## config.mk

```make
export PLATFORM = asap7
export DESIGN_NAME = instr_fetch_unit
export DESIGN_NICKNAME = d
export VERILOG_FILES = /design/src/rtl/fetch_pkg.sv /design/src/rtl/instr_fetch_unit.sv
export SDC_FILE = /design/constraint.sdc
export NUM_CORES = 1
export LEC_CHECK = 0
export BUFFER_PORTS_ARGS = -buffer_cell BUFx2_ASAP7_75t_R
export CORE_AREA = 1 1 12.5 12.7
export CORNER = TC
export DETAILED_ROUTE_END_ITERATION = 8
export DIE_AREA = 0 0 13.5 13.7
export PLACE_DENSITY = 0.81
export SKIP_LAST_GASP = 1
export SLEW_MARGIN = 20
export SYNTH_ARGS = -nofsm -noshare
export SYNTH_HDL_FRONTEND = slang
export SYNTH_SLANG_ARGS = --single-unit
```

## constraint.sdc

```tcl
# times in ps, capacitances in fF
create_clock -name clock -period 420 [get_ports clock]
set_input_delay 84 -clock clock [delete_from_list [all_inputs] [get_ports clock]]
set_output_delay 84 -clock clock [all_outputs]
set_load 5 [all_outputs]
```

## src/rtl/fetch_pkg.sv

```systemverilog
// Shared definitions for the instruction fetch stage: FSM state encoding and
// the default imem geometry.
package fetch_pkg;

    localparam int IMEM_ADDR_W = 12;
    localparam int INSTR_W     = 32;

    typedef enum logic [1:0] {
        FILL  = 2'd0,
        RUN   = 2'd1,
        HOLD  = 2'd2,
        FLUSH = 2'd3
    } fetch_state_t;

endpackage

```

## src/rtl/instr_fetch_unit.sv

```systemverilog
// Fetch stage: owns the PC, hides the 1-cycle synchronous imem latency, parks the
// current instruction in a hold register on consumer stalls and flushes one bubble on redirects.
module instr_fetch_unit
    import fetch_pkg::*;
#(
    parameter int              ADDR_W   = IMEM_ADDR_W,
    parameter int              DATA_W   = INSTR_W,
    parameter logic [ADDR_W-1:0] RESET_PC = '0
) (
    input  logic              clock,
    input  logic              reset,
    input  logic              stall,
    input  logic              redirect_valid,
    input  logic [ADDR_W-1:0] redirect_target,
    output logic [ADDR_W-1:0] address_imem,
    input  logic [DATA_W-1:0] q_imem,
    output logic              instr_valid,
    output logic [DATA_W-1:0] instr_out,
    output logic [ADDR_W-1:0] instr_pc,
    output logic [ADDR_W-1:0] instr_pc_plus1,
    output logic [31:0]       retired_count
);

    fetch_state_t      state_reg;
    logic [ADDR_W-1:0] pc_reg;
    logic [ADDR_W-1:0] inflight_pc_reg;
    logic [DATA_W-1:0] hold_reg;
    logic [31:0]       retired_reg;

    logic              accept;
    logic [ADDR_W-1:0] pc_plus1;

    assign pc_plus1 = pc_reg + ADDR_W'(1);

    // A redirect implies the consumer took the instruction it was shown, even under stall.
    assign accept = instr_valid && (!stall || redirect_valid);

    always_ff @(posedge clock) begin
        if (reset) begin
            state_reg       <= FILL;
            pc_reg          <= RESET_PC;
            inflight_pc_reg <= RESET_PC;
            hold_reg        <= '0;
            retired_reg     <= '0;
        end else begin
            if (accept) begin
                retired_reg <= retired_reg + 32'd1;
            end

            if (redirect_valid) begin
                pc_reg    <= redirect_target;
                state_reg <= FLUSH;
            end else begin
                case (state_reg)
                    FILL, FLUSH: begin
                        pc_reg          <= pc_plus1;
                        inflight_pc_reg <= pc_reg;
                        state_reg       <= RUN;
                    end
                    RUN: begin
                        if (stall) begin
                            hold_reg  <= q_imem;
                            state_reg <= HOLD;
                        end else begin
                            pc_reg          <= pc_plus1;
                            inflight_pc_reg <= pc_reg;
                        end
                    end
                    HOLD: begin
                        // imem keeps reading pc_reg, so on release its data is already current.
                        if (!stall) begin
                            pc_reg          <= pc_plus1;
                            inflight_pc_reg <= pc_reg;
                            state_reg       <= RUN;
                        end
                    end
                    default: state_reg <= FILL;
                endcase
            end
        end
    end

    always_comb begin
        instr_valid = 1'b0;
        instr_out   = '0;
        case (state_reg)
            RUN: begin
                instr_valid = 1'b1;
                instr_out   = q_imem;
            end
            HOLD: begin
                instr_valid = 1'b1;
                instr_out   = hold_reg;
            end
            default: begin
                instr_valid = 1'b0;
                instr_out   = '0;
            end
        endcase
    end

    assign address_imem   = pc_reg;
    assign instr_pc       = inflight_pc_reg;
    assign instr_pc_plus1 = inflight_pc_reg + ADDR_W'(1);
    assign retired_count  = retired_reg;

endmodule

```

Yosys cells after proc, flatten, opt, wreduce, memory -nomap -nowiden
Cells that the tools add are included.

Flip-flop bits (word level): 90. Input port bits: 48.

Reductions and logical operators: 9. Add/sub/neg operators: 3. Bitwise logic cells: 1. Equality and inequality tests: 7. Muxes and demuxes: 11.

Operator list (count): $pmux 32 s2 (1); $pmux 12 s2 (2); $mux 12 (3); $add 32x1->32 const B (1); $add 12x1->12 const B (2); $mux 2 (3); $ne 3x3->1 const B (2); $pmux 2 s3 (1); $eq 2x2->1 const B (2); $reduce_and 2->1 (2); $reduce_or 2->1 (2); $ne 3x2->1 const B (1); $reduce_and 3->1 (1); $eq 2x1->1 const B (1); $logic_not 2->1 (1); $ne 2x2->1 const B (1); $logic_and 1x1->1 (1); $logic_not 1->1 (1); $logic_or 1x1->1 (1); $mux 1 (1); $not 1->1 (1).

Longest topological paths before layout
Gate-level depths: netlist of run 1.

Depth in word-level cells: 4. Mapped depth: 7. Mapped depth without buffers: 6.

Least setup slack after synthesis of run 1
Ideal clock, no wire load.

Path kind: register -> output. Start: reg inflight_pc_reg[0] (netlist: instr_pc[0]). End: out instr_pc_plus1[11]. Setup slack: 42.7 ps. Required time: 336.0 ps. Arrival time: 293.3 ps. Buffers on the path: 0. Cell stages (with the launch flop): 6. Cells stage by stage: DFFHQNx1 -> OR4x1 -> OR4x1 -> OR4x1 -> OR2x2 -> XNOR2x2.

Word-level cells in the longest chain between the ends: 1.

RTL lines: start, declared (RTL line instr_fetch_unit.sv:26) `logic [ADDR_W-1:0] inflight_pc_reg;`; start signal, assigned (RTL line instr_fetch_unit.sv:57) `inflight_pc_reg <= pc_reg;`; start signal, assigned (RTL line instr_fetch_unit.sv:66) `inflight_pc_reg <= pc_reg;`; start signal, assigned (RTL line instr_fetch_unit.sv:73) `inflight_pc_reg <= pc_reg;`; $add 12x1->12 (RTL line instr_fetch_unit.sv:104) `assign instr_pc_plus1 = inflight_pc_reg + ADDR_W'(1);`; end, declared (RTL line instr_fetch_unit.sv:20) `output logic [ADDR_W-1:0] instr_pc_plus1,`.

Every way passes these cells.

Worst setup path in the final report of run 1
Start: reg inflight_pc_reg[2] (netlist: instr_pc[2]). End: out instr_pc_plus1[11].

The elaborated chain is that of the path after synthesis.

==> metrics.txt, run 1 <==
max frequency=approximately 2400 MHz; TritonCTS clock tree=done; pin count of the biggest net entering global routing=65; crit path time final=roughly 410 ps; Netlist cell types=31; Peak VDD IR=0.002666 V; #FFs+latches synth=90; vias=~5400; port buffer count=148; most frequent cells in the layout=BUFx2 (148), INVx1 (93), DFFHQNx1 (90); Reg2Reg Setup Slack=113 ps; Critical Path, Cell by Cell=OR4x1, OR4x1, OR4x1, OR2x2, XNOR2x2, BUFx6f; later-pin clock latency in the skew report=64 ps; Initial Util=0.5193; Antenna Cells=0; Layout Nets=738; setup violators final=0; Slew @ Worst Pin=around 160 ps; Post-Syn Area=around 70 um^2; reg2reg path depth=5; Slew HR=0.4883; Detail Route Antenna Nets=0; Layout area overhead=20.28%; routed length on M4=between 100 and 150 um; Multi-input gate area=roughly 36 um^2; DR iter-0 viols=approximately 130; vias in the first global route=5196; clock-pin slew on the worst setup and hold paths=approximately 27 ps; crit share post-route=0.9862; Root Driver=BUFx4; min-delay worst type=input pin to flip-flop; wire per inst=1.828 um; final WL=approximately 1400 um; Synth Instances=approximately 560; sequential fraction of the synthesis area=0.3802; Pleak=around 76 nW; Slowest-stage cell, CP=DFFHQNx1; die area=between 150 and 200 um^2; Fill cells=between 700 and 800; Final Wtd Congestion=roughly 0.59; Largest stage delay, worst path=62 ps; Placed Area=roughly 80 um^2; Die X=about 14 um; GRT Overall Usage=0.09313; Final Hold Viols=0; first-pass GRT wire length=2315 um; core box area=between 100 and 150 um^2; Crit. Startpoint=instr_pc[2]$_SDFFE_PP0P_; global route total overflow=0; clock tree buffer depth=2; wire length on M2=516 um; unrepaired setup endpoints after global routing=yes; number of placed cells counting well taps=between 700 and 800; outcome=complete, no violations; Async SR Flop Fraction=0; Post-Syn Area per Cell=about 0.12 um^2; storage element area=about 26 um^2; crit path to=instr_pc_plus1[11]; fin cells=between 700 and 800; M3 wire length=between 600 and 700 um; Slew Limit Fails=0; Setup crit end kind=output pin; fraction of final layout cells with drive strength greater than 1=0.4251; data arrival time of the critical path=roughly 330 ps; I/O Pins=about 150; remaining routing DRC violations=0; Main synth FF type=DFFHQNx1; HPWL Detailed=1085 um; # hold bufs at CTS=0; Req. time, crit path=between 300 and 400 ps; cell area after layout=between 80 and 90 um^2; DRT Pass-1 Iters=4; Crit path top cell by count=OR4x1; syn_nets=603; Clock Skew=4.162 ps; htree depth=3; TritonCTS buffer count=9; commonest non-fill, non-tap cell in the layout=BUFx2; critical-path maximum fanout=3; Setup Total Neg Slack=0 ps; number of max-cap violations=0; HP Start=redirect_target[6]; startpoint types=flip-flop; WS Path Type=flip-flop to output pin; Power Total=0.5782 mW; reg2reg end=retired_count[31]$_SDFFE_PP0P_; clk sink count=90; r2r startpoint=retired_count[19]$_SDFFE_PP0P_; Via-to-Cell Ratio=6.919; PwrDens=about 7000 mW/mm^2; FP Rows=43; Yosys warnings=1; Die Y=roughly 14 um
## power breakdown
| part | internal, mW | leakage (nW) | switching (mW) |
|---|---|---|---|
| clock network | 0.100 | 3.04 | 0.0831 |
| registers | 0.266 | 20.0 | 0.00971 |
| logic | 0.0502 | 53.1 | 0.0689 |
| total | 0.416 | 76.1 | 0.162 |
## layout make-up
type / instances / area share
multi-input cells: 337 / 0.4354
flip-flops and latches: 90 / 0.3161
repair buffers: 157 / 0.1410
inverters: 95 / 0.05058
well taps: 86 / 0.03021
clock buffers: 13 / 0.02494
clock inverters: 2 / 0.001756
## metal layers
| layer | up-vias | part of all wire | GRT usage |
|---|---|---|---|
| M1 | 2161 | - | - |
| M2 | 2795 | 0.36 | 0.2010 |
| M3 | 340 | 0.49 | 0.1853 |
| M4 | 101 | 0.10 | 0.02940 |
| M5 | 0 | 0.050 | 0.03992 |
| M6 | 0 | 0 | 0 |
| M7 | - | 0 | 0 |
## logic make-up after synthesis
logic type / count (synthesis) / share of synthesized area
AOI/OAI and AO/OA: 118 / 0.2064
buffers and inverters: 128 / 0.09611
xor gates and xnor gates: 26 / 0.06041
DFF: 90 / 0.3802
and+or+nand+nor: 193 / 0.2569
## how the worst min path moves through the flow
stage	endpoint	depth (start not counted)
2_1_floorplan	retired_count[12]$_SDFFE_PP0P_	1
3_3_place_gp	retired_count[12]$_SDFFE_PP0P_	1
3_5_place_dp	retired_count[12]$_SDFFE_PP0P_	1
4_1_cts	address_imem[6]$_SDFFE_PP0P_	3
5_1_grt	address_imem[6]$_SDFFE_PP0P_	3
6_report	address_imem[6]$_SDFFE_PP0P_	3
## worst max-delay path, delay by kind of cell (launching register included)
family	cells	cell delay (ps)
xor+xnor	1	29
flops	1	62
buf+inv	1	19
simple gates	4	157
## cell usage after synthesis (2+ instances only)
master     n  area (um^2)
AND2x2    22        1.925
AND3x1    21        1.837
AND3x2     2       0.2041
AND4x1     4       0.4082
AO21x1    12        1.050
AO22x1    32        4.199
AO31x2     2       0.4666
AO32x1     3       0.3499
AOI21x1    2       0.2333
BUFx2     30        2.187
BUFx3      3       0.2624
DFFHQNx1  90        26.24
INVx1     94        4.112
NAND2x1   43        3.762
NOR2x1    15        1.312
NOR3x1     2       0.3208
OA211x2   48        5.599
OA21x2     5       0.5103
OAI21x1   11        1.283
OR2x2     14        1.225
OR3x1     41        3.587
OR4x1     16        1.633
OR5x1     11        1.283
XNOR2x2   25        4.010
## metrics by stage
stage                     hold slack (ps)  setup slack, ps    util
after floorplan                     60.31            42.75       -
after global placement              64.06            44.42  0.6048
after detailed placement            64.17            40.07  0.6048
after CTS                           37.41           0.1475  0.6241
after global routing                36.80           -3.385  0.6246
final                               38.34            5.813  0.6246
## repair_timing
item                                    in CTS  in global routing
hold endpoints to repair                     0                  0
pin swaps                                    2                  4
endpoints found under the setup margin       3                  1
setup buffers                                4                  0
resized for setup                            0                  3
No activity file was read; power rests on OpenSTA's default activity.
==> run 2, diff against run 1 <==
--- a/config.mk
+++ b/config.mk
@@ -11,6 +11,7 @@
 export DETAILED_ROUTE_END_ITERATION = 8
 export DIE_AREA = 0 0 13.5 13.7
 export PLACE_DENSITY = 0.81
+export REMOVE_ABC_BUFFERS = 1
 export SKIP_LAST_GASP = 1
 export SLEW_MARGIN = 20
 export SYNTH_ARGS = -nofsm -noshare
==> run 2 against run 1 <==
  * Critical path depth unchanged
  * Routed wire length grew 2.5%
  * Largest cell class unchanged
  * Sequential share of layout area down 0.12 points
  * Critical endpoint is now instr_pc_plus1[10]
  * Sequential power hardly changed
==> metrics.txt, run 2 (synthesized netlist as in run 1, its figures left out) <==
max frequency=2437 MHz (+0.93%); Pleak=76.67 nW (+0.80%); worst setup margin=9.643 ps (+3.830 ps); port buffer count=148 (unchanged); r2r startpoint=retired_count[19]$_SDFFE_PP0P_; HPWL Detailed=1091 um (+0.57%); clock tree buffer depth=2 (unchanged); utilization after layout=0.6269 (+0.002304); Antenna Cells=0 (unchanged); Die Y=13.70 um (unchanged); GRT Overall Usage=0.09517 (+0.002034); TritonCTS buffer count=9 (unchanged); FP Rows=43 (unchanged); Slowest-stage cell, CP=DFFHQNx1; crit path time final=410.4 ps (-3.830 ps); Layout Nets=741 (+0.41%); CP top delay family=simple AND/OR/NAND/NOR gates; Slew Limit Fails=0 (unchanged); cell area after layout=83.32 um^2 (+0.37%); DRT Pass-1 Iters=3 (-1); critical path depth=6 (unchanged); WS Path Type=flip-flop to output pin; Final Hold Viols=0 (unchanged); Critical Path, Cell by Cell=OR4x1, OR4x1, OR4x1, BUFx3, XNOR2x2, BUFx2; data arrival time of the critical path=326 ps (-4 ps); Clock Skew=3.717 ps (-0.4447 ps); I/O Pins=149 (unchanged); Slew HR=0.4789 (-0.009390); later-pin clock latency in the skew report=63 ps (about the same); Peak VDD IR=0.002988 V (+12%); htree depth=3 (unchanged); Die X=13.50 um (unchanged); Slew @ Worst Pin=166.8 ps (+3.005 ps); Initial Util=0.5193 (unchanged); setup violators final=0 (unchanged); critical-path maximum fanout=2 (-1); Place WS=40.41 ps (+0.3435 ps); min-delay worst type=input pin to flip-flop; HP Start=redirect_target[6]; Crit. Startpoint=instr_pc[3]$_SDFFE_PP0P_; Placed Area=80.44 um^2 (about the same); vias=5506 (+2.0%); Largest stage delay, worst path=57 ps (-5 ps); die area=185.0 um^2 (unchanged); most frequent cells in the layout=BUFx2 (149), INVx1 (93), DFFHQNx1 (90); final WL=1462 um (+2.5%); PwrDens=6935 mW/mm^2 (-0.42%); Hold Path Cell Cnt=3 (unchanged); clock-pin slew on the worst setup and hold paths=26 ps (about the same); remaining routing DRC violations=0 (unchanged); TritonCTS clock tree=done; Final Wtd Congestion=0.5799 (-2.4%); Via-to-Cell Ratio=7.023 (+1.5%); global route total overflow=0 (unchanged); Setup Total Neg Slack=0 ps (unchanged); fraction of final layout cells with drive strength greater than 1=0.4284 (+0.003295); core box area=132.9 um^2 (unchanged); number of max-cap violations=0 (unchanged); vias in the first global route=5156 (-0.77%); Setup crit end kind=output pin; crit share post-route=0.9770 (-0.009120); Root Driver=BUFx4; outcome=complete, no violations; Req. time, crit path=336 ps (about the same); startpoint types=flip-flop; Detail Route Antenna Nets=0 (unchanged); hold slack=39.33 ps (+0.9940 ps); DR iter-0 viols=115 (-8.0%); Layout area overhead=20.72%; Buf+Inv Stages, Crit Path=2 (+1); reg2reg path depth=5 (unchanged); wire per inst=1.865 um (+2.0%); first-pass GRT wire length=2364 um (+2.1%); pin count of the biggest net entering global routing=73 (+12%); Crit path top cell by count=OR4x1; commonest non-fill, non-tap cell in the layout=BUFx2; clk sink count=90 (unchanged); unrepaired setup endpoints after global routing=no
==> run 2: changes by cell type in the layout (fill, tap and decap cells not counted), sizes merged <==
| cell | change |
|---|---|
| BUF | +4 |
==> run 2: power breakdown <==
| part | internal [mW] | total [mW] | switching (mW) |
|---|---|---|---|
| Combinational | 0.0509 | 0.121 | 0.0697 |
| Sequential | 0.266 | 0.276 | 0.00973 |
| Clock | 0.0968 | 0.181 | 0.0846 |
==> run 2: metal layers <==
metal	wire length [um]	global-route usage	up-vias
M1	-	-	2168
M2	534	0.2157	2881
M3	698	0.1848	375
M4	172	0.03179	82
M5	56	0.03375	0
M6	0	0	0
M7	0	0	-
==> run 2: repair_timing <==
| action | CTS | global route |
|---|---|---|
| setup buffers | 3 | 4 |
| pin swaps | 2 | 3 |
| hold buffers | 0 | 0 |
| resized for setup | 0 | 3 |
| hold endpoints to repair | 0 | 0 |
| endpoints found under the setup margin | 2 | 1 |
==> run 2: area by class of cell <==
type / count / area (um^2)
inverters: 95 / 4.199
clock buffers: 14 / 2.056
well taps: 86 / 2.508
clock inverters: 2 / 0.1458
flip-flops and latches: 90 / 26.24
repair buffers: 160 / 12.03
multi-input cells: 337 / 36.14
fillers: 717 / 49.59
==> run 2: final timing paths <==
path	to	slack, ps
hold reg to reg	retired_count[12]$_SDFFE_PP0P_	63
setup reg to reg	retired_count[31]$_SDFFE_PP0P_	108
hold / removal	address_imem[6]$_SDFFE_PP0P_	39
setup / recovery	instr_pc_plus1[10]	10
==> run 2: worst register-to-register path: cells and delay by family (launching register included) <==
kind / cells / stage delay (ps)
simple gates: 4 / 210
flops: 1 / 71
compound gates: 1 / 19
==> run 2: per-stage QoR <==
step                power (mW)  std cells
CTS                     0.5792        780
global route            0.5934        784
detailed placement      0.4054        761
floorplan               0.3689        522
finish                  0.5779        784
global placement        0.4042        761
==> run 3, diff against run 2 <==
--- a/config.mk
+++ b/config.mk
@@ -5,12 +5,11 @@
 export SDC_FILE = /design/constraint.sdc
 export NUM_CORES = 1
 export LEC_CHECK = 0
-export BUFFER_PORTS_ARGS = -buffer_cell BUFx2_ASAP7_75t_R
-export CORE_AREA = 1 1 12.5 12.7
+export CORE_AREA = 1 1 17.8 18
 export CORNER = TC
 export DETAILED_ROUTE_END_ITERATION = 8
-export DIE_AREA = 0 0 13.5 13.7
-export PLACE_DENSITY = 0.81
+export DIE_AREA = 0 0 18.8 19
+export DONT_BUFFER_PORTS = 1
 export REMOVE_ABC_BUFFERS = 1
 export SKIP_LAST_GASP = 1
 export SLEW_MARGIN = 20
==> run 3 against run 2 <==
  * Clock skew grew 2.9 ps
  * Global-route usage shrank 4.3 points
  * Utilization shrank 37 points
  * Final cell count shrank 15%
  * Total power shrank 1.9%
  * Setup slack gained 5.6 ps
  * Critical endpoint is now instr_pc_plus1[11]
  * Largest cell class unchanged
  * Largest power group unchanged
  * Highest routed layer unchanged
==> metrics.txt, run 3 (synthesized netlist as in run 1, its figures left out) <==
outcome=complete, no violations; M2 Use GR=0.1120 (-0.1037); vias=4764 (-13%); critical-path maximum fanout=3 (+1); Layout Nets=588 (-21%); Peak VDD IR=0.002631 V (-12%); PwrDens=7731 mW/mm^2 (+11%); global route total overflow=0 (unchanged); busiest grt layer=M2; Hold Path Cell Cnt=1 (-2); Int Power=0.4031 mW (-2.6%); data arrival time of the critical path=321 ps (-6 ps); unrepaired setup endpoints after global routing=no; setup violators final=0 (unchanged); htree depth=3 (unchanged); TritonCTS buffer count=9 (unchanged); FP Rows=62 (+44%); Layout area overhead=6.252%; Initial Util=0.2463 (-0.2730); first-pass GRT wire length=2310 um (-2.3%); min-delay worst type=input pin to flip-flop; commonest non-fill, non-tap cell in the layout=INVx1; wire per inst=2.351 um (+26%); vias in the first global route=4154 (-19%); port buffer count=0 (-100%); Root Driver=BUFx4; remaining routing DRC violations=0 (unchanged); Die Y=19 um (+39%); Comb pwr share=0.163 (-0.046); Setup crit end kind=output pin; r2r startpoint=retired_count[19]$_SDFFE_PP0P_; Req. time, crit path=336 ps (about the same); Setup Total Neg Slack=0 ps (unchanged); I/O Pins=149 (unchanged); max frequency=2471 MHz (+1.4%); reg2reg path depth=5 (unchanged); clock tree buffer depth=2 (unchanged); Via-to-Cell Ratio=7.121 (+1.4%); number of max-cap violations=0 (unchanged); HP Start=reset; crit path time final=404.8 ps (-5.593 ps); Die X=18.80 um (+39%); reg2reg end=retired_count[27]$_SDFFE_PP0P_; DRT Pass-1 Iters=4 (+1); fraction of final layout cells with drive strength greater than 1=0.2679 (-0.1605); Reg2Reg Setup Slack=107 ps (about the same); DR iter-0 viols=86 (-25%); power share of the sequential group=0.486 (+0.008); Slew Limit Fails=0 (unchanged); sw frac=0.2889 (+0.005213); WS Path Type=flip-flop to output pin; clock-pin slew on the worst setup and hold paths=30 ps (+4 ps); Clock Skew=6.666 ps (+2.949 ps); GRT Overall Usage=0.05197 (-0.04320); startpoint types=flip-flop; pin count of the biggest net entering global routing=65 (-11%); die area=357.2 um^2 (+93%); worst setup margin=15.24 ps (+5.593 ps); clk sink count=90 (unchanged); HPWL Detailed=1161 um (+6.4%); sw power=0.1638 mW (about the same); most frequent cells in the layout=INVx1 (93), DFFHQNx1 (90), OA211x2 (48); M3 GRT Util=0.09240 (-0.09240); crit share post-route=0.9637 (-0.01332); TritonCTS clock tree=done; Pleak=62.00 nW (-19%); later-pin clock latency in the skew report=69 ps (+5 ps); Final Hold Viols=0 (unchanged); core box area=280.2 um^2 (+110%); Clock power frac=0.351 (+0.037); final WL=1573 um (+7.6%); Antenna Cells=0 (unchanged); Final Wtd Congestion=0.5091 (-12%); Slew @ Worst Pin=174.0 ps (+7.263 ps); Slew HR=0.4562 (-0.02270); Detail Route Antenna Nets=0 (unchanged); M4 usage=0.02876 (-0.003033); Endpoint, Worst Hold=state_reg[1]$_SDFFE_PP0P_; Place WS=59.90 ps (+19.49 ps)
[run 3: cell types whose count changed in the layout (fill, tap and decap cells not counted), sizes merged]
cell  previous run  this run
BUF            174        21
[run 3: per-stage QoR]
| stage | hold slack (ps) | total power [mW] | utilization | cells | instance area [um^2] |
|---|---|---|---|---|---|
| floorplan | 59.28 | 0.3689 | - | 522 | 66.57 |
| detailed placement | 64.42 | 0.3794 | 0.2519 | 649 | 70.58 |
| global placement | 64.37 | 0.3794 | 0.2519 | 649 | 70.58 |
| global route | 0.4503 | 0.5853 | 0.2617 | 669 | 73.34 |
| finish | 8.260 | 0.5670 | 0.2617 | 669 | 73.34 |
| CTS | 0.2741 | 0.5736 | 0.2614 | 668 | 73.26 |
[run 3: area by class of cell]
| cell class | instances | area [um^2] |
|---|---|---|
| clock inverters | 2 | 0.2333 |
| multi-input cells | 337 | 36.14 |
| fillers | 1227 | 206.9 |
| flip-flops and latches | 90 | 26.24 |
| repair buffers | 7 | 0.7144 |
| inverters | 95 | 4.199 |
| well taps | 124 | 3.616 |
| clock buffers | 14 | 2.187 |
[run 3: how the worst max path moves through the flow]
stage | cells after the start | slack, ps | start | to
after floorplan | 3 | 33 | stall | hold_reg[0]$_SDFFE_PP0P_
after global placement | 5 | 62 | instr_pc[1]$_SDFFE_PP0P_ | instr_pc_plus1[11]
after detailed placement | 5 | 60 | instr_pc[1]$_SDFFE_PP0P_ | instr_pc_plus1[11]
after CTS | 5 | 11 | instr_pc[2]$_SDFFE_PP0P_ | instr_pc_plus1[11]
after global routing | 5 | 1 | instr_pc[2]$_SDFFE_PP0P_ | instr_pc_plus1[11]
final | 5 | 15 | instr_pc[2]$_SDFFE_PP0P_ | instr_pc_plus1[11]
[run 3: per-layer routing]
metal  wire, um  up-vias
M2          608     2523
M3          672      283
M5          101        0
M1            -     1862
M6            0        0
M7            0        -
M4          190       96
[run 3: critical path, stage by stage (launching register included)]
cell	delay, ps
DFFHQNx1	62
OR4x1	41
OR4x1	43
OR4x1	44
OR2x2	26
XNOR2x2	37
[run 3: power groups by stage]
stage | Clock (mW) | Combinational (mW) | Sequential, mW
after floorplan | 0 | 0.0825 | 0.286
after global placement | 0 | 0.0928 | 0.287
after detailed placement | 0 | 0.0926 | 0.287
after CTS | 0.205 | 0.0934 | 0.276
after global routing | 0.212 | 0.0969 | 0.276
final | 0.199 | 0.0924 | 0.276
[run 3: repair_timing]
item | CTS | global route
hold buffers | 0 | 1
endpoints found under the setup margin | 1 | 0
gates resized for setup | 0 | 0
endpoints found under the hold margin | 0 | 4
setup buffers | 3 | 0
